$ cat src/rtl/fsm_ctrl_pkg.sv
// Shared state encoding, default geometry and hit-counter helper
// for the serial stimulus arbiter.
package fsm_ctrl_pkg;

  localparam int N_REQ_DEF  = 4;
  localparam int WORD_W_DEF = 14;
  localparam int LAT_DEF    = 1;
  localparam int HIT_W      = 4;
  localparam logic [HIT_W-1:0] HIT_MAX = 4'hF;

  typedef enum logic [1:0] {
    ST_IDLE  = 2'd0,
    ST_SHIFT = 2'd1,
    ST_DRAIN = 2'd2,
    ST_DONE  = 2'd3
  } state_e;

  // Hit counter sticks at its maximum instead of wrapping.
  function automatic logic [HIT_W-1:0] hit_sat_inc(input logic [HIT_W-1:0] cnt,
                                                   input logic inc);
    logic [HIT_W-1:0] res;
    if (inc && (cnt != HIT_MAX)) begin
      res = cnt + 4'd1;
    end else begin
      res = cnt;
    end
    return res;
  endfunction

endpackage

$ cat src/rtl/rr_arbiter.sv
// Combinational round-robin picker: the search starts one past the last
// granted index and wraps, the first active request wins (one-hot).
module rr_arbiter #(
  parameter int N_REQ = 4,
  parameter int IDX_W = 2
) (
  input  logic [N_REQ-1:0] req,
  input  logic [IDX_W-1:0] last_grant,
  output logic [N_REQ-1:0] winner
);

  logic [IDX_W-1:0] idx_s;
  logic             taken_s;

  // Walk the requesters in rotated priority order; the first hit masks the rest.
  always_comb begin
    winner  = {N_REQ{1'b0}};
    idx_s   = {IDX_W{1'b0}};
    taken_s = 1'b0;
    for (int i = 1; i <= N_REQ; i++) begin
      idx_s         = IDX_W'((int'(last_grant) + i) % N_REQ);
      winner[idx_s] = req[idx_s] & ~taken_s;
      taken_s       = taken_s | req[idx_s];
    end
  end

endmodule

$ cat src/rtl/serial_stim_arbiter.sv
// Grants one requester at a time, shifts its frame out LSB first to the
// detector, drains the detector latency and reports the frame's hit count.
module serial_stim_arbiter
  import fsm_ctrl_pkg::*;
#(
  parameter int N_REQ  = N_REQ_DEF,
  parameter int WORD_W = WORD_W_DEF,
  parameter int LAT    = LAT_DEF,
  localparam int IDX_W = (N_REQ > 1) ? $clog2(N_REQ) : 1
) (
  input  logic                    clk,
  input  logic                    rstn,
  input  logic                    en,
  input  logic [N_REQ-1:0]        req,
  input  logic [N_REQ*WORD_W-1:0] data,
  output logic [N_REQ-1:0]        gnt,
  output logic                    busy,
  output logic                    ser_out,
  input  logic                    det_in,
  output logic                    done,
  output logic [IDX_W-1:0]        done_id,
  output logic [HIT_W-1:0]        hit_cnt
);

  localparam int CNT_W = $clog2(((WORD_W > LAT) ? WORD_W : LAT) + 1);

  state_e             state_q, state_d;
  logic [WORD_W-1:0]  shift_q, shift_d;
  logic [CNT_W-1:0]   cnt_q, cnt_d;
  logic [HIT_W-1:0]   hit_q, hit_d, hit_inc_s;
  logic [IDX_W-1:0]   cur_id_q, cur_id_d, last_q, last_d;
  logic [N_REQ-1:0]   gnt_q, gnt_d, win_s;
  logic               busy_q, busy_d, ser_q, ser_d, done_q, done_d;
  logic [IDX_W-1:0]   done_id_q, done_id_d;
  logic [HIT_W-1:0]   hit_cnt_q, hit_cnt_d;
  logic [IDX_W-1:0]   win_idx_s;
  logic [WORD_W-1:0]  win_data_s;

  rr_arbiter #(.N_REQ(N_REQ), .IDX_W(IDX_W)) u_rr (
    .req        (req),
    .last_grant (last_q),
    .winner     (win_s)
  );

  // One-hot winner to index and frame word.
  always_comb begin
    win_idx_s  = {IDX_W{1'b0}};
    win_data_s = {WORD_W{1'b0}};
    for (int i = 0; i < N_REQ; i++) begin
      win_idx_s  = win_idx_s | (IDX_W'(i) & {IDX_W{win_s[i]}});
      win_data_s = win_data_s | (data[i*WORD_W +: WORD_W] & {WORD_W{win_s[i]}});
    end
  end

  assign hit_inc_s = hit_sat_inc(hit_q, det_in);

  // Next-state logic; every output is re-registered from its _d value.
  always_comb begin
    state_d   = state_q;
    shift_d   = shift_q;
    cnt_d     = cnt_q;
    hit_d     = hit_q;
    cur_id_d  = cur_id_q;
    last_d    = last_q;
    gnt_d     = {N_REQ{1'b0}};
    done_id_d = done_id_q;
    hit_cnt_d = hit_cnt_q;
    case (state_q)
      ST_IDLE: begin
        if (en && (|req)) begin
          state_d  = ST_SHIFT;
          gnt_d    = win_s;
          shift_d  = win_data_s;
          cnt_d    = {CNT_W{1'b0}};
          hit_d    = {HIT_W{1'b0}};
          cur_id_d = win_idx_s;
          last_d   = win_idx_s;
        end else begin
          state_d  = ST_IDLE;
        end
      end
      ST_SHIFT: begin
        hit_d   = hit_inc_s;
        shift_d = {1'b0, shift_q[WORD_W-1:1]};
        if (cnt_q == CNT_W'(WORD_W - 1)) begin
          state_d = ST_DRAIN;
          cnt_d   = {CNT_W{1'b0}};
        end else begin
          cnt_d   = cnt_q + {{(CNT_W-1){1'b0}}, 1'b1};
        end
      end
      ST_DRAIN: begin
        hit_d = hit_inc_s;
        if (cnt_q == CNT_W'(LAT - 1)) begin
          state_d   = ST_DONE;
          cnt_d     = {CNT_W{1'b0}};
          done_id_d = cur_id_q;
          hit_cnt_d = hit_inc_s;
        end else begin
          cnt_d     = cnt_q + {{(CNT_W-1){1'b0}}, 1'b1};
        end
      end
      ST_DONE: begin
        state_d = ST_IDLE;
      end
      default: begin
        state_d = ST_IDLE;
      end
    endcase
    ser_d  = (state_d == ST_SHIFT) & shift_d[0];
    busy_d = (state_d != ST_IDLE);
    done_d = (state_d == ST_DONE);
  end

  // State and output registers; reset also kills any frame in flight.
  always_ff @(posedge clk or negedge rstn) begin
    if (!rstn) begin
      state_q   <= ST_IDLE;
      shift_q   <= {WORD_W{1'b0}};
      cnt_q     <= {CNT_W{1'b0}};
      hit_q     <= {HIT_W{1'b0}};
      cur_id_q  <= {IDX_W{1'b0}};
      last_q    <= IDX_W'(N_REQ - 1);
      gnt_q     <= {N_REQ{1'b0}};
      busy_q    <= 1'b0;
      ser_q     <= 1'b0;
      done_q    <= 1'b0;
      done_id_q <= {IDX_W{1'b0}};
      hit_cnt_q <= {HIT_W{1'b0}};
    end else begin
      state_q   <= state_d;
      shift_q   <= shift_d;
      cnt_q     <= cnt_d;
      hit_q     <= hit_d;
      cur_id_q  <= cur_id_d;
      last_q    <= last_d;
      gnt_q     <= gnt_d;
      busy_q    <= busy_d;
      ser_q     <= ser_d;
      done_q    <= done_d;
      done_id_q <= done_id_d;
      hit_cnt_q <= hit_cnt_d;
    end
  end

  assign gnt     = gnt_q;
  assign busy    = busy_q;
  assign ser_out = ser_q;
  assign done    = done_q;
  assign done_id = done_id_q;
  assign hit_cnt = hit_cnt_q;

endmodule

$ cat config.mk
export PLATFORM = ihp-sg13g2
export DESIGN_NAME = serial_stim_arbiter
export DESIGN_NICKNAME = d
export VERILOG_FILES = /design/src/rtl/fsm_ctrl_pkg.sv /design/src/rtl/rr_arbiter.sv /design/src/rtl/serial_stim_arbiter.sv
export SDC_FILE = /design/constraint.sdc
export NUM_CORES = 1
export LEC_CHECK = 0
export BUFFER_PORTS_ARGS = -buffer_cell sg13g2_buf_2
export CAP_MARGIN = 30
export CORE_MARGIN = 20
export CORE_UTILIZATION = 57
export DETAILED_ROUTE_END_ITERATION = 12
export GPL_TIMING_DRIVEN = 0
export PLACE_DENSITY = 0.84
export SYNTH_ARGS = -nofsm -noshare
export SYNTH_HDL_FRONTEND = slang
export SYNTH_SLANG_ARGS = --single-unit
$ cat constraint.sdc
create_clock -name clk -period 2 [get_ports clk]
set_input_delay 0.2 -clock clk [delete_from_list [all_inputs] [get_ports clk]]
set_output_delay 0.2 -clock clk [all_outputs]
set_load 0.01 [all_outputs]
Yosys cells after proc, flatten, opt, wreduce, memory -nomap -nowiden
Index checks and enable logic that the tools add are counted.
{"block": "totals", "reg_bits": 41, "inputBits": 64, "output_inout_bits": 13, "wordCells": 106}
{"block": "classes", "add_sub_neg": 6, "order_cmp": 8, "eq_ne": 8, "mux": 33, "bitwise_logic": 19, "n_reduce_logical": 19}
{"operator": "AND 14 bit", "count": 4}
{"operator": "OR 14 bit", "count": 3}
{"operator": "one-hot mux 14 bit (2 select lines)", "count": 1}
{"operator": "2-to-1 mux 4 bit", "count": 6}
{"operator": "2-to-1 mux 14 bit", "count": 1}
{"operator": "bitwise mux 4 bit", "count": 3}
{"operator": "less-than comparator 2 x 3 -> 1 bit (second input constant)", "count": 4}
{"operator": "one-hot mux 4 bit (3 select lines)", "count": 1}
{"operator": "AND reduction 2 bit", "count": 5}
{"operator": "2-to-1 mux 1 bit", "count": 9}
{"operator": "adder 4 x 1 -> 4 bit (second input constant)", "count": 2}
{"operator": "binary-select mux 1 bit (select 2 bit)", "count": 4}
{"operator": "demux 1 bit (select 2 bit)", "count": 4}
{"operator": "greater-or-equal comparator 2 x 1 -> 1 bit (second input constant)", "count": 4}
{"operator": "one-hot mux 2 bit (4 select lines)", "count": 1}
{"operator": "one-hot mux 4 bit (2 select lines)", "count": 1}
{"operator": "equality test 2 bit (second input constant)", "count": 3}
{"operator": "logical AND 1 bit", "count": 6}
{"operator": "nonzero test 2 bit", "count": 3}
{"operator": "adder 2 x 1 -> 2 bit (second input constant)", "count": 2}
{"operator": "adder 2 bit (second input constant)", "count": 2}
{"operator": "AND 1 bit", "count": 4}
{"operator": "AND 4 bit", "count": 1}
{"operator": "equality test 2 x 1 -> 1 bit (second input constant)", "count": 2}
{"operator": "other kinds (13)", "count": 17}

Longest topological paths before layout
Gate-level depths: netlist (run 1).
{"block": "depth", "word_depth": 16, "mapped_depth": 8}

Modules after synthesis
Synthesis (run 1) repeated with hierarchy kept, for this count alone.
{"block": "hier_totals", "cells_unflattened": 265, "area_unflattened_um2": 4092.0}
{"mod": "serial_stim_arbiter", "n_inst": 1, "cells_each": 243, "area_each_um2": 3899.7, "seq_area_each_um2": 1959.6}
{"mod": "rr_arbiter", "n_inst": 1, "cells_each": 22, "area_each_um2": 192.3, "seq_area_each_um2": 0.0}

Worst setup path after synthesis (run 1)
OpenSTA, ideal clock, no wires.
{"block": "synth_path", "path_kind": "input to register", "startpoint": "input port req[1]", "endpoint": "register ser_q (netlist: ser_out)", "setup_time_ns": 0.138, "arrival_time_ns": 1.025, "required_ns": 1.862, "path_slack_ns": 0.837, "cell_stages": 6, "n_path_buf": 1, "cell_sequence": "buf_4 nor4_2 nor2_1 o21ai_1 a21oi_1 a221oi_1"}
{"block": "synth_via", "elab_chain_cells": 14}
{"element": "start, declared", "line_no": "serial_stim_arbiter.sv:14", "text": "input logic [N_REQ-1:0] req,"}
{"element": "binary-select mux 1 bit (select 2 bit)", "line_no": "rr_arbiter.sv:22, rr_arbiter.sv:23"}
{"element": "2-to-1 mux 1 bit (implied by the code)", "line_no": "rr_arbiter.sv:22, rr_arbiter.sv:23"}
{"element": "inverter 1 bit / OR 1 bit (equally long branches)", "line_no": "rr_arbiter.sv:22, rr_arbiter.sv:23"}
{"element": "AND 1 bit (tied with other cells)", "line_no": "rr_arbiter.sv:22", "text": "winner[idx_s] = req[idx_s] & ~taken_s;"}
{"element": "bitwise mux 4 bit (tied with other cells)", "line_no": "rr_arbiter.sv:22"}
{"element": "bitwise mux 4 bit / AND 1 bit (equally long branches)", "line_no": "rr_arbiter.sv:22"}
{"element": "bitwise mux 4 bit", "line_no": "rr_arbiter.sv:22"}
{"element": "AND 14 bit", "line_no": "serial_stim_arbiter.sv:51", "text": "win_data_s = win_data_s | (data[i*WORD_W +: WORD_W] & {WORD_W{win_s[i]}});"}
{"element": "OR 14 bit (3 in series)", "line_no": "serial_stim_arbiter.sv:51"}
{"element": "2-to-1 mux 14 bit", "line_no": "serial_stim_arbiter.sv:70", "text": "if (en && (|req)) begin"}
{"element": "one-hot mux 14 bit (2 select lines)", "line_no": "serial_stim_arbiter.sv:68", "text": "case (state_q)"}
{"element": "AND 1 bit (*)", "line_no": "serial_stim_arbiter.sv:110", "text": "ser_d = (state_d == ST_SHIFT) & shift_d[0];"}
{"element": "via ser_d", "line_no": "serial_stim_arbiter.sv:33", "text": "logic busy_q, busy_d, ser_q, ser_d, done_q, done_d;"}
{"element": "end signal, assigned", "line_no": "serial_stim_arbiter.sv:139", "text": "ser_q <= ser_d;"}
{"element": "end, declared", "line_no": "serial_stim_arbiter.sv:33"}
Mark *: on every way through the listed nets, which the timed path passes. The rest lies on a longest branch. The select of a mux whose other input is x is not followed.
A chain may end at the register's enable or synchronous reset.

Final worst setup path (run 1)
{"block": "layout_path", "startpoint": "register last_q[1]", "endpoint": "register shift_q[12]"}
{"block": "layout_via", "elab_chain_cells": 15}
{"element": "start, declared", "line_no": "serial_stim_arbiter.sv:31", "text": "logic [IDX_W-1:0] cur_id_q, cur_id_d, last_q, last_d;"}
{"element": "start signal, assigned", "line_no": "serial_stim_arbiter.sv:123", "text": "last_q <= IDX_W'(N_REQ - 1);"}
{"element": "start signal, assigned", "line_no": "serial_stim_arbiter.sv:136", "text": "last_q <= last_d;"}
{"element": "adder 2 x 1 -> 2 bit", "line_no": "rr_arbiter.sv:21", "text": "idx_s = IDX_W'((int'(last_grant) + i) % N_REQ);"}
{"element": "less-than comparator 2 x 3 -> 1 bit (implied by the code) / greater-or-equal comparator 2 x 1 -> 1 bit (equally long branches)", "line_no": "rr_arbiter.sv:22"}
{"element": "logical AND 1 bit (implied by the code)", "line_no": "rr_arbiter.sv:22"}
{"element": "2-to-1 mux 1 bit (implied by the code)", "line_no": "rr_arbiter.sv:22"}
{"element": "demux 1 bit (select 2 bit)", "line_no": "rr_arbiter.sv:22"}
{"element": "AND 4 bit (no source line)"}
{"element": "bitwise mux 4 bit (2 in series)", "line_no": "rr_arbiter.sv:22"}
{"element": "bitwise mux 4 bit (*)", "line_no": "rr_arbiter.sv:22"}
{"element": "AND 14 bit", "line_no": "serial_stim_arbiter.sv:51"}
{"element": "OR 14 bit (2 in series)", "line_no": "serial_stim_arbiter.sv:51"}
{"element": "OR 14 bit (*)", "line_no": "serial_stim_arbiter.sv:51"}
{"element": "2-to-1 mux 14 bit (*)", "line_no": "serial_stim_arbiter.sv:70"}
{"element": "one-hot mux 14 bit (2 select lines) (*)", "line_no": "serial_stim_arbiter.sv:68"}
{"element": "end signal, assigned", "line_no": "serial_stim_arbiter.sv:119", "text": "shift_q <= {WORD_W{1'b0}};"}
{"element": "end signal, assigned", "line_no": "serial_stim_arbiter.sv:132", "text": "shift_q <= shift_d;"}
{"element": "end, declared", "line_no": "serial_stim_arbiter.sv:28", "text": "logic [WORD_W-1:0] shift_q, shift_d;"}
Every way passes the cells marked *; elsewhere a longest branch is shown, timed or not. The select of a mux whose other input is x is not followed.

==> metrics.md, run 1 <==
| Metric | Value |
|---|---|
| Crit start category | flop |
| Clk root buf | buf_4 |
| Clk Latency, worst-skew pair | 220 ps |
| Tapcell Cnt | 0 |
| P per Cell Area | 534 nW/um^2 |
| Post-CTS setup buffers | 0 |
| Power, Total | 0.00283 W |
| Post-synthesis area per instance | 16.0 sq um |
| Crit-path slowest cell | a221oi_1 |
| Core Footprint | 7190 sq um |
| CP Data Arrival Time | 1670 ps |
| Die Wd | 127 microns |
| Most frequent cells in the layout | buf_2 (77), dfrbpq_1 (41), buf_1 (39), nand3b_1 (24), nand2_1 (21) |
| Vias in the first global route | 2384 |
| Worst-path maximum fanout | 8 |
| CTS tree | done |
| Vias/cell | 6.16 |
| Clock buffer count from CTS | 9 |
| Final WS setup | 415 ps |
| YS warnings | 1 |
| Worst-margin pin slew | 315 ps |
| Peak VDD IR | 6.28 mV |
| Largest stage delay, worst path | 270 ps |
| Fmax | 0.631 GHz |
| Most common cell after layout, fill and taps aside | buf_2 |
| Period utilization | 79.2% |
| Max cap viols | 0 |
| GRT Residual Overflow | 0 |
| Detailed placement HPWL | 8420 microns |
| DRC viols | 0 |
| Setup violators final | 0 |
| Status | finished, final reports clean |
| H-Tree Depth | 3 |
| Initial antenna violation count | 0 |
| Mapped Nets | 333 |
| Crit path kind | flop to flop |
| Antenna-violating nets left | 0 |
| Hold Buf Count CTS | 0 |
| Setup tns final | 0 ps |
| Slew HR | 87.4% |
| First-pass iteration count of the detailed router | 4 |
| Crit path max-delay family | buffers and inverters |
| Via Count | 2361 |
| Sequential fraction of the synthesis area | 46.8% |
| Antenna cells | 0 |
| Tot GR Track Use | 8.82% |
| CP Capture Type | flop |
| Wirelength per Cell | 26.3 microns |
| Final Hold Vio Count | 0 |
| Die area | 16100 sq um |
| Place WS | 295 ps |
| Cells along the critical path | buf_2 -> buf_1 -> inv_1 -> a221oi_1 -> buf_1 -> buf_1 -> nand3b_1 -> a21o_1 -> nand4_1 |
| Die span in y | 127 microns |
| Largest net degree at the start of global routing | 9 |
| Flop and latch count out of synthesis | 41 |
| WP buf/inv | 5 |
| Clock-pin slew on the worst setup and hold paths | 40 ps |
| Top Ports | 77 |
| Max-fanout violation count | 0 |
| Initial core utilization | 59.8% |
| Leak Pwr | 149 nW |
| Clock period minus worst slack | 1580 ps |
| First-pass GRT wire length | 15500 microns |
| Share of layout cells above drive strength 1 | 23.2% |
| Post-synthesis cell area | 4290 sq um |
| Iteration-0 DRC Markers | 148 |
| Max clock buf depth | 2 |
| CP required | 2080 ps |
| Main synth FF type | dfrbpq_1 |
| Number of distinct library cells after synthesis | 25 |
| CP dominant cell by count | buf_1 |
| P&R area growth vs syn | 23.6% |
| GPL Wtd Cong | 0.542 |
| Rows | 22 |
| Hold Crit Class | input pin to flop |
| Cells after synthesis | 269 |
| Fin area | 5310 sq um |
| Final Net Count | 442 |
| Resized cells post-CTS | 0 |
| Clock skew | 5.67 ps |
| Port bufs | 74 |
| Area post-placement | 5140 sq um |
| Final-report max-slew violation count | 0 |
| Sink Count | 41 |
| Final wirelength | 10100 microns |
| RSZ-0062 raised after global routing | false |
## routing by layer
metal	wire length [microns]	track usage (%)	vias to the layer above
Metal1	-	-	1233
Metal2	5150	22.8	1051
Metal5	1	0	-
Metal3	4500	13.5	75
Metal4	410	0.179	2
## final cells by class
class	count	area, sq um
Multi-Input combinational cell	198	2080
Sequential cell	41	2010
Fill cell	334	1880
Timing Repair Buffer	98	846
Buffer	19	151
Clock buffer	9	131
Inverter	11	59.9
Clock inverter	7	38.1
## kinds of logic (layout without fill, tap and decap cells)
logic type	count (synthesis)	in the layout	share of synthesized area (%)
flip-flops	41	41	46.8
AO/OA/AOI/OAI	68	68	17.6
multiplexers	6	6	2.54
buffers and inverters	30	144	4.90
AND/OR/NAND/NOR	124	124	28.2
## Yosys cell counts, types with 9 or more instances
library cell / number / share of area [%]
and2_1: 10 / 2.1
nand2_1: 21 / 3.5
nand4_1: 12 / 3.0
nand3b_1: 24 / 7.1
nor3_1: 9 / 1.9
a21oi_1: 18 / 3.8
nor2b_1: 9 / 1.9
dfrbpq_1: 41 / 47
a21o_1: 20 / 5.9
a22oi_1: 13 / 3.3
nand3_1: 16 / 3.4
inv_1: 11 / 1.4
o21ai_1: 9 / 1.9
buf_1: 15 / 2.5
nor2_1: 10 / 1.7
## worst min-delay path, stage by stage
cell	delay, ps
buf_2	50
a22oi_1	50
nand4_1	40
## stage by stage
stage          hold slack (ps)  std cells  utilization (%)
5_1_grt                    163        383             73.9
2_1_floorplan              270        269                -
4_1_cts                    169        383             73.9
3_3_place_gp               282        343             69.1
6_report                   180        383             73.9
3_5_place_dp               284        367             71.5
## report_power, final
part / switching [W] / internal [W]
logic: 0.000475 / 0.000427
clock network: 0.000183 / 0.000176
registers: 0.000116 / 0.00146
## registers in the layout (all words and copies together), names as in the netlist, 4 cells and up
name	cells
shift_q	14
cnt_q	4
gnt	4
hit_q	4
hit_cnt	4
## path summary, 6_finish.rpt
kind | start | end | slack [ps] | cells past startpoint
worst min register to register | cur_id_q[0]$_DFFE_PN0P_ | cur_id_q[0]$_DFFE_PN0P_ | 300 | 2
worst max register to register | last_q[1]$_DFFE_PN1P_ | shift_q[12]$_DFFE_PN0P_ | 420 | 9
worst min-delay path | data[1] | shift_q[1]$_DFFE_PN0P_ | 180 | 3
min in group asynchronous | rstn | last_q[0]$_DFFE_PN1P_ | 330 | 2
max in group asynchronous | rstn | cur_id_q[1]$_DFFE_PN0P_ | 1050 | 4
worst max-delay path | last_q[1]$_DFFE_PN1P_ | shift_q[12]$_DFFE_PN0P_ | 420 | 9
Power figures use the tool's default switching activity.
==> run 2: changes to the inputs <==
--- a/config.mk
+++ b/config.mk
@@ -8,10 +8,10 @@
 export BUFFER_PORTS_ARGS = -buffer_cell sg13g2_buf_2
 export CAP_MARGIN = 30
 export CORE_MARGIN = 20
-export CORE_UTILIZATION = 57
+export CORE_UTILIZATION = 53
 export DETAILED_ROUTE_END_ITERATION = 12
 export GPL_TIMING_DRIVEN = 0
-export PLACE_DENSITY = 0.84
+export PLACE_DENSITY = 0.79
 export SYNTH_ARGS = -nofsm -noshare
 export SYNTH_HDL_FRONTEND = slang
 export SYNTH_SLANG_ARGS = --single-unit
==> constraint.sdc (replaced) <==
create_clock -name clk -period 1.6 [get_ports clk]
set_input_delay 0.16 -clock clk [delete_from_list [all_inputs] [get_ports clk]]
set_output_delay 0.16 -clock clk [all_outputs]
set_load 0.01 [all_outputs]
==> run 2 against run 1 <==
Register-to-register slack worse by 290 ps. Cell count is 1.6% higher. Count of clock-buffer cells in the layout stayed put. Highest routed layer is now Metal4.
==> metrics.md, run 2 (synthesis results as in run 1) <==
| Metric | Value |
|---|---|
| Crit path kind | flop to flop |
| CP Capture Type | flop |
| Hold Crit Start | data[9] |
| GPL Wtd Cong | 0.549 |
| Hold Buf Count CTS | 0 |
| Clk root buf | buf_4 |
| Core Footprint | 7800 sq um |
| Metal3 wire len | 4570 microns |
| Top Ports | 77 |
| Tapcell Cnt | 0 |
| P&R area growth vs syn | 24.8% |
| CP Data Arrival Time | 1580 ps |
| CP dominant cell by count | buf_1 |
| DRC viols | 0 |
| CTS tree | done |
| Largest net degree at the start of global routing | 9 |
| Die span in y | 130 microns |
| Most frequent cells in the layout | buf_2 (81), buf_1 (41), dfrbpq_1 (41), nand3b_1 (24), nand2_1 (21) |
| Vias in the first global route | 2456 |
| Hold Path Depth | 3 |
| Fmax | 0.679 GHz |
| First-pass iteration count of the detailed router | 4 |
| Clock period minus worst slack | 1470 ps |
| Antenna cells | 0 |
| P per Cell Area | 670 nW/um^2 |
| First-pass GRT wire length | 16200 microns |
| Worst reg2reg endpoint | shift_q[2]$_DFFE_PN0P_ |
| Largest stage delay, worst path | 190 ps |
| Iteration-0 DRC Markers | 128 |
| Sink Count | 41 |
| Detailed placement HPWL | 8490 microns |
| Grt Metal2 use | 21.7% |
| Slack of the worst reg-to-reg path | 130 ps |
| H-Tree Depth | 3 |
| Final Hold Vio Count | 0 |
| Power, Total | 0.00359 W |
| Hold Crit Class | input pin to flop |
| GRT busiest layer | Metal2 |
| Core Util, Final | 68.7% |
| Clock buffer count from CTS | 9 |
| Cells along the critical path | buf_2 -> buf_2 -> nor2b_1 -> o21ai_1 -> and3_1 -> buf_1 -> buf_1 -> buf_1 -> nand3_1 -> nand4_1 |
| Clock-pin slew on the worst setup and hold paths | 50 ps |
| Final wirelength | 10400 microns |
| Worst-margin pin slew | 322 ps |
| Initial antenna violation count | 0 |
| Period utilization | 92.0% |
| RSZ-0062 raised after global routing | false |
| Hold EP | shift_q[9]$_DFFE_PN0P_ |
| Die area | 16900 sq um |
| Most common cell after layout, fill and taps aside | buf_2 |
| Reg2Reg Depth | 10 |
| Clk Latency, worst-skew pair | 230 ps |
| Max cap viols | 0 |
| Peak VDD IR | 4.04 mV |
| Wirelength per Cell | 26.8 microns |
| Most flops, register | shift_q |
| Final-report max-slew violation count | 0 |
| DRT Metal2 WL | 5280 microns |
| GRT Residual Overflow | 0 |
| WP buf/inv | 5 |
| Crit path max-delay family | buffers and inverters |
| Crit start category | flop |
| Worst r2r src | last_q[1]$_DFFE_PN1P_ |
| Tot GR Track Use | 8.54% |
| Worst-path maximum fanout | 8 |
| Setup violators final | 0 |
| Final Net Count | 448 |
| Slew HR | 87.1% |
| Antenna-violating nets left | 0 |
| Crit-path slowest cell | buf_1 |
| Vias/cell | 6.21 |
| CP required | 1710 ps |
| Status | finished, final reports clean |
| Share of layout cells above drive strength 1 | 23.9% |
| Metal4 wire length | 562 microns |
| Max clock buf depth | 2 |
| Initial core utilization | 55.0% |
| Setup tns final | 0 ps |
| Port bufs | 74 |
| GR Layer Usage Metal3 | 13.1% |
| Max-fanout violation count | 0 |
| Die Wd | 130 microns |
| Leak Pwr | 180 nW |
| Metal4 GRT Util | 0.526% |
| Worst hold margin | 139 ps |
| Clock skew | 6.25 ps |
| Via Count | 2416 |
| Rows | 23 |
| Max FFs per register | 14 |
-- run 2: cell types whose count changed in the layout (fill, tap and decap cells not counted) --
cell	previous run	this run
buf_1	39	41
buf_2	77	81
-- run 2: timing repair --
action	4_1_cts	5_1_grt
endpoints found under the setup margin	0	9
gates resized for setup	0	4
setup buffers	0	4
-- run 2: cell type report --
type,instances,area (sq um)
fillers,401,2440
clock buffers,9,131
repair buffers,104,894
plain buffers,19,152
inverters,11,59.9
flip-flops and latches,41,2010
clock inverters,7,38.1
multi-input cells,198,2080
-- run 2: worst max-delay path by stage --
stage | from | endpoint | slack [ps] | depth (start not counted)
3_3_place_gp | req[0] | ser_out$_DFF_PN0_ | 220 | 6
2_1_floorplan | req[1] | ser_out$_DFF_PN0_ | 480 | 6
3_5_place_dp | req[1] | shift_q[2]$_DFFE_PN0P_ | -100 | 10
6_report | last_q[1]$_DFFE_PN1P_ | shift_q[2]$_DFFE_PN0P_ | 130 | 10
4_1_cts | last_q[1]$_DFFE_PN1P_ | shift_q[6]$_DFFE_PN0P_ | 20 | 9
5_1_grt | last_q[1]$_DFFE_PN1P_ | shift_q[6]$_DFFE_PN0P_ | 20 | 9
-- run 2: per-stage QoR --
| stage | instances | setup WS [ps] | area, sq um |
|---|---|---|---|
| floorplan | 269 | 477 | 4290 |
| global placement | 343 | 220 | 4970 |
| detailed placement | 369 | -101 | 5150 |
| CTS | 385 | 18.4 | 5320 |
| global route | 389 | 15.2 | 5360 |
| finish | 389 | 128 | 5360 |
-- run 2: worst min-delay path: stages --
cell and delay, ps:
buf_2 50, a22oi_1 50, nand4_1 40
-- run 2: per-layer routing --
| metal | part of all wire (%) | vias to the layer above |
|---|---|---|
| Metal5 | 0 | - |
| Metal3 | 44 | 93 |
| Metal4 | 5.4 | 0 |
| Metal2 | 51 | 1076 |
| Metal1 | - | 1247 |
-- run 2: where the power goes --
part | internal, W | switching (W)
clock network | 0.000220 | 0.000237
logic | 0.000558 | 0.000608
registers | 0.00182 | 0.000150
==> run 3: changes to the inputs <==
--- a/config.mk
+++ b/config.mk
@@ -8,10 +8,11 @@
 export BUFFER_PORTS_ARGS = -buffer_cell sg13g2_buf_2
 export CAP_MARGIN = 30
 export CORE_MARGIN = 20
-export CORE_UTILIZATION = 53
+export CORE_UTILIZATION = 54
+export CTS_BUF_LIST = sg13g2_buf_4
 export DETAILED_ROUTE_END_ITERATION = 12
 export GPL_TIMING_DRIVEN = 0
-export PLACE_DENSITY = 0.79
+export PLACE_DENSITY = 0.8
 export SYNTH_ARGS = -nofsm -noshare
 export SYNTH_HDL_FRONTEND = slang
 export SYNTH_SLANG_ARGS = --single-unit
==> run 3 against run 2 <==
Design area fell by 0.20%. Clock power rose by 1%. Total power rose by 0.36%. Largest cell class unchanged. Fmax fell by 2.7%. Critical endpoint is now shift_q[6]$_DFFE_PN0P_.
==> metrics.md, run 3 (synthesis results as in run 1) <==
| Metric | Value |
|---|---|
| Fillers | 356 |
| Slack of the worst reg-to-reg path | 90 ps |
| Clock group share of total power | 12.8% |
| Initial core utilization | 58.2% |
| Fmax | 0.661 GHz |
| Area of the multi-input gates | 2080 sq um |
| P per Cell Area | 674 nW/um^2 |
| Initial antenna violation count | 0 |
| Antenna cells | 0 |
| First-pass iteration count of the detailed router | 4 |
| Final Net Count | 446 |
| Comb pwr share | 32.7% |
| Crit path max-delay family | buffers and inverters |
| Die area | 16700 sq um |
| Finished Layout Cells | 387 |
| Share of layout cells above drive strength 1 | 24.3% |
| Crit path kind | flop to flop |
| Iteration-0 DRC Markers | 129 |
| Hold Crit Start | data[12] |
| CTS tree | done |
| Sw frac | 28.0% |
| Antenna-violating nets left | 0 |
| Fin area | 5350 sq um |
| Max FFs per register | 14 |
| Worst hold margin | 139 ps |
| Core Footprint | 7380 sq um |
| Cells along the critical path | buf_2 -> buf_1 -> nor2_1 -> a221oi_1 -> buf_1 -> buf_1 -> nand3b_1 -> a21o_1 -> nand4_1 |
| Clock skew | 7.19 ps |
| Place WS | -58.7 ps |
| Sink Count | 41 |
| Most common cell after layout, fill and taps aside | buf_2 |
| Final WS setup | 87.6 ps |
| Crit-path slowest cell | a221oi_1 |
| Setup violators final | 0 |
| Vias/cell | 6.27 |
| Placed cells | 367 |
| Hold Crit Class | input pin to flop |
| Max cap viols | 0 |
| Top Ports | 77 |
| Clock buffer count from CTS | 9 |
| Port bufs | 74 |
| Reg2Reg Depth | 9 |
| Worst-margin pin slew | 299 ps |
| H-Tree Depth | 3 |
| CP Capture Type | flop |
| Detailed placement HPWL | 8640 microns |
| Die Wd | 129 microns |
| Slew HR | 88.1% |
| Die span in y | 129 microns |
| Tot GR Track Use | 9.03% |
| Peak VDD IR | 6.52 mV |
| Final Hold Vio Count | 0 |
| Flop pwr share | 54.5% |
| Via Count | 2426 |
| Wirelength per Cell | 27.5 microns |
| Sequential cell area | 2010 sq um |
| Max-fanout violation count | 0 |
| GRT Residual Overflow | 0 |
| Hold EP | shift_q[12]$_DFFE_PN0P_ |
| Internal power | 0.00260 W |
| Most frequent cells in the layout | buf_2 (81), dfrbpq_1 (41), buf_1 (39), nand3b_1 (24), nand2_1 (21) |
| Leak Pwr | 156 nW |
| First-pass GRT wire length | 16300 microns |
| CP dominant cell by count | buf_1 |
| Worst-path maximum fanout | 8 |
| Tapcell Cnt | 0 |
| Status | finished, final reports clean |
| Final wirelength | 10600 microns |
| Rows | 22 |
| Most flops, register | shift_q |
| Hold Path Depth | 3 |
| Largest net degree at the start of global routing | 9 |
| Largest stage delay, worst path | 230 ps |
| Clock-pin slew on the worst setup and hold paths | 50 ps |
| P&R area growth vs syn | 24.5% |
| CP required | 1700 ps |
| Vias in the first global route | 2508 |
| WP buf/inv | 4 |
| GPL Wtd Cong | 0.550 |
| Area post-placement | 5140 sq um |
| Clock period minus worst slack | 1510 ps |
| Psw | 0.00101 W |
| Clk Latency, worst-skew pair | 230 ps |
| Max clock buf depth | 2 |
| Period utilization | 94.5% |
| Clk root buf | buf_4 |
| Final-report max-slew violation count | 0 |
| DRC viols | 0 |
| Worst reg2reg endpoint | shift_q[6]$_DFFE_PN0P_ |
| Setup tns final | 0 ps |
| Crit start category | flop |
| Worst r2r src | last_q[1]$_DFFE_PN1P_ |
| CP Data Arrival Time | 1610 ps |
run 3: cell count changes in the layout (fill, tap and decap cells not counted), sizes merged:
cell and delta:
buf -2
run 3: worst max-delay path by stage:
stage	start	endpoint	slack, ps	cells past startpoint
5_1_grt	last_q[1]$_DFFE_PN1P_	shift_q[7]$_DFFE_PN0P_	-30	9
3_3_place_gp	req[0]	ser_out$_DFF_PN0_	240	6
3_5_place_dp	req[1]	shift_q[8]$_DFFE_PN0P_	-60	10
4_1_cts	last_q[1]$_DFFE_PN1P_	shift_q[6]$_DFFE_PN0P_	10	9
2_1_floorplan	req[1]	ser_out$_DFF_PN0_	480	6
6_report	last_q[1]$_DFFE_PN1P_	shift_q[6]$_DFFE_PN0P_	90	9
run 3: what timing repair did:
| action | in CTS | in global routing |
|---|---|---|
| setup buffers | 0 | 4 |
| gates resized for setup | 0 | 4 |
| endpoints found under the setup margin | 0 | 9 |
| hold buffers | 0 | 0 |
run 3: layout make-up:
cell class,count,share of cell area [%]
Buffer,19,2.82
Clock buffer,9,2.44
Clock inverter,7,0.712
Inverter,11,1.12
Multi-Input combinational cell,198,38.9
Sequential cell,41,37.6
Timing Repair Buffer,102,16.5
run 3: per-stage QoR:
step           total power, W  utilization [%]
2_1_floorplan         0.00272                -
3_3_place_gp          0.00300             67.2
3_5_place_dp          0.00311             69.6
4_1_cts               0.00356             71.9
5_1_grt               0.00378             72.4
6_report              0.00360             72.4
run 3: tightest hold or removal path, stage by stage:
cell and delay (ps):
buf_2 50, a22oi_1 50, nand4_1 50
run 3: per-layer routing:
layer / up-vias / global-route usage [%] / routed length, microns
Metal5: - / 0.0444 / 12
Metal4: 2 / 0.344 / 320
Metal3: 70 / 14.0 / 4680
Metal2: 1102 / 22.8 / 5640
Metal1: 1252 / - / -
run 3: power groups by stage:
| stage | registers (W) | clock network [W] | logic (W) |
|---|---|---|---|
| floorplan | 0.00195 | 0 | 0.000768 |
| global placement | 0.00197 | 0 | 0.00103 |
| detailed placement | 0.00198 | 0 | 0.00113 |
| CTS | 0.00197 | 0.000466 | 0.00113 |
| global route | 0.00199 | 0.000503 | 0.00128 |
| finish | 0.00197 | 0.000462 | 0.00118 |
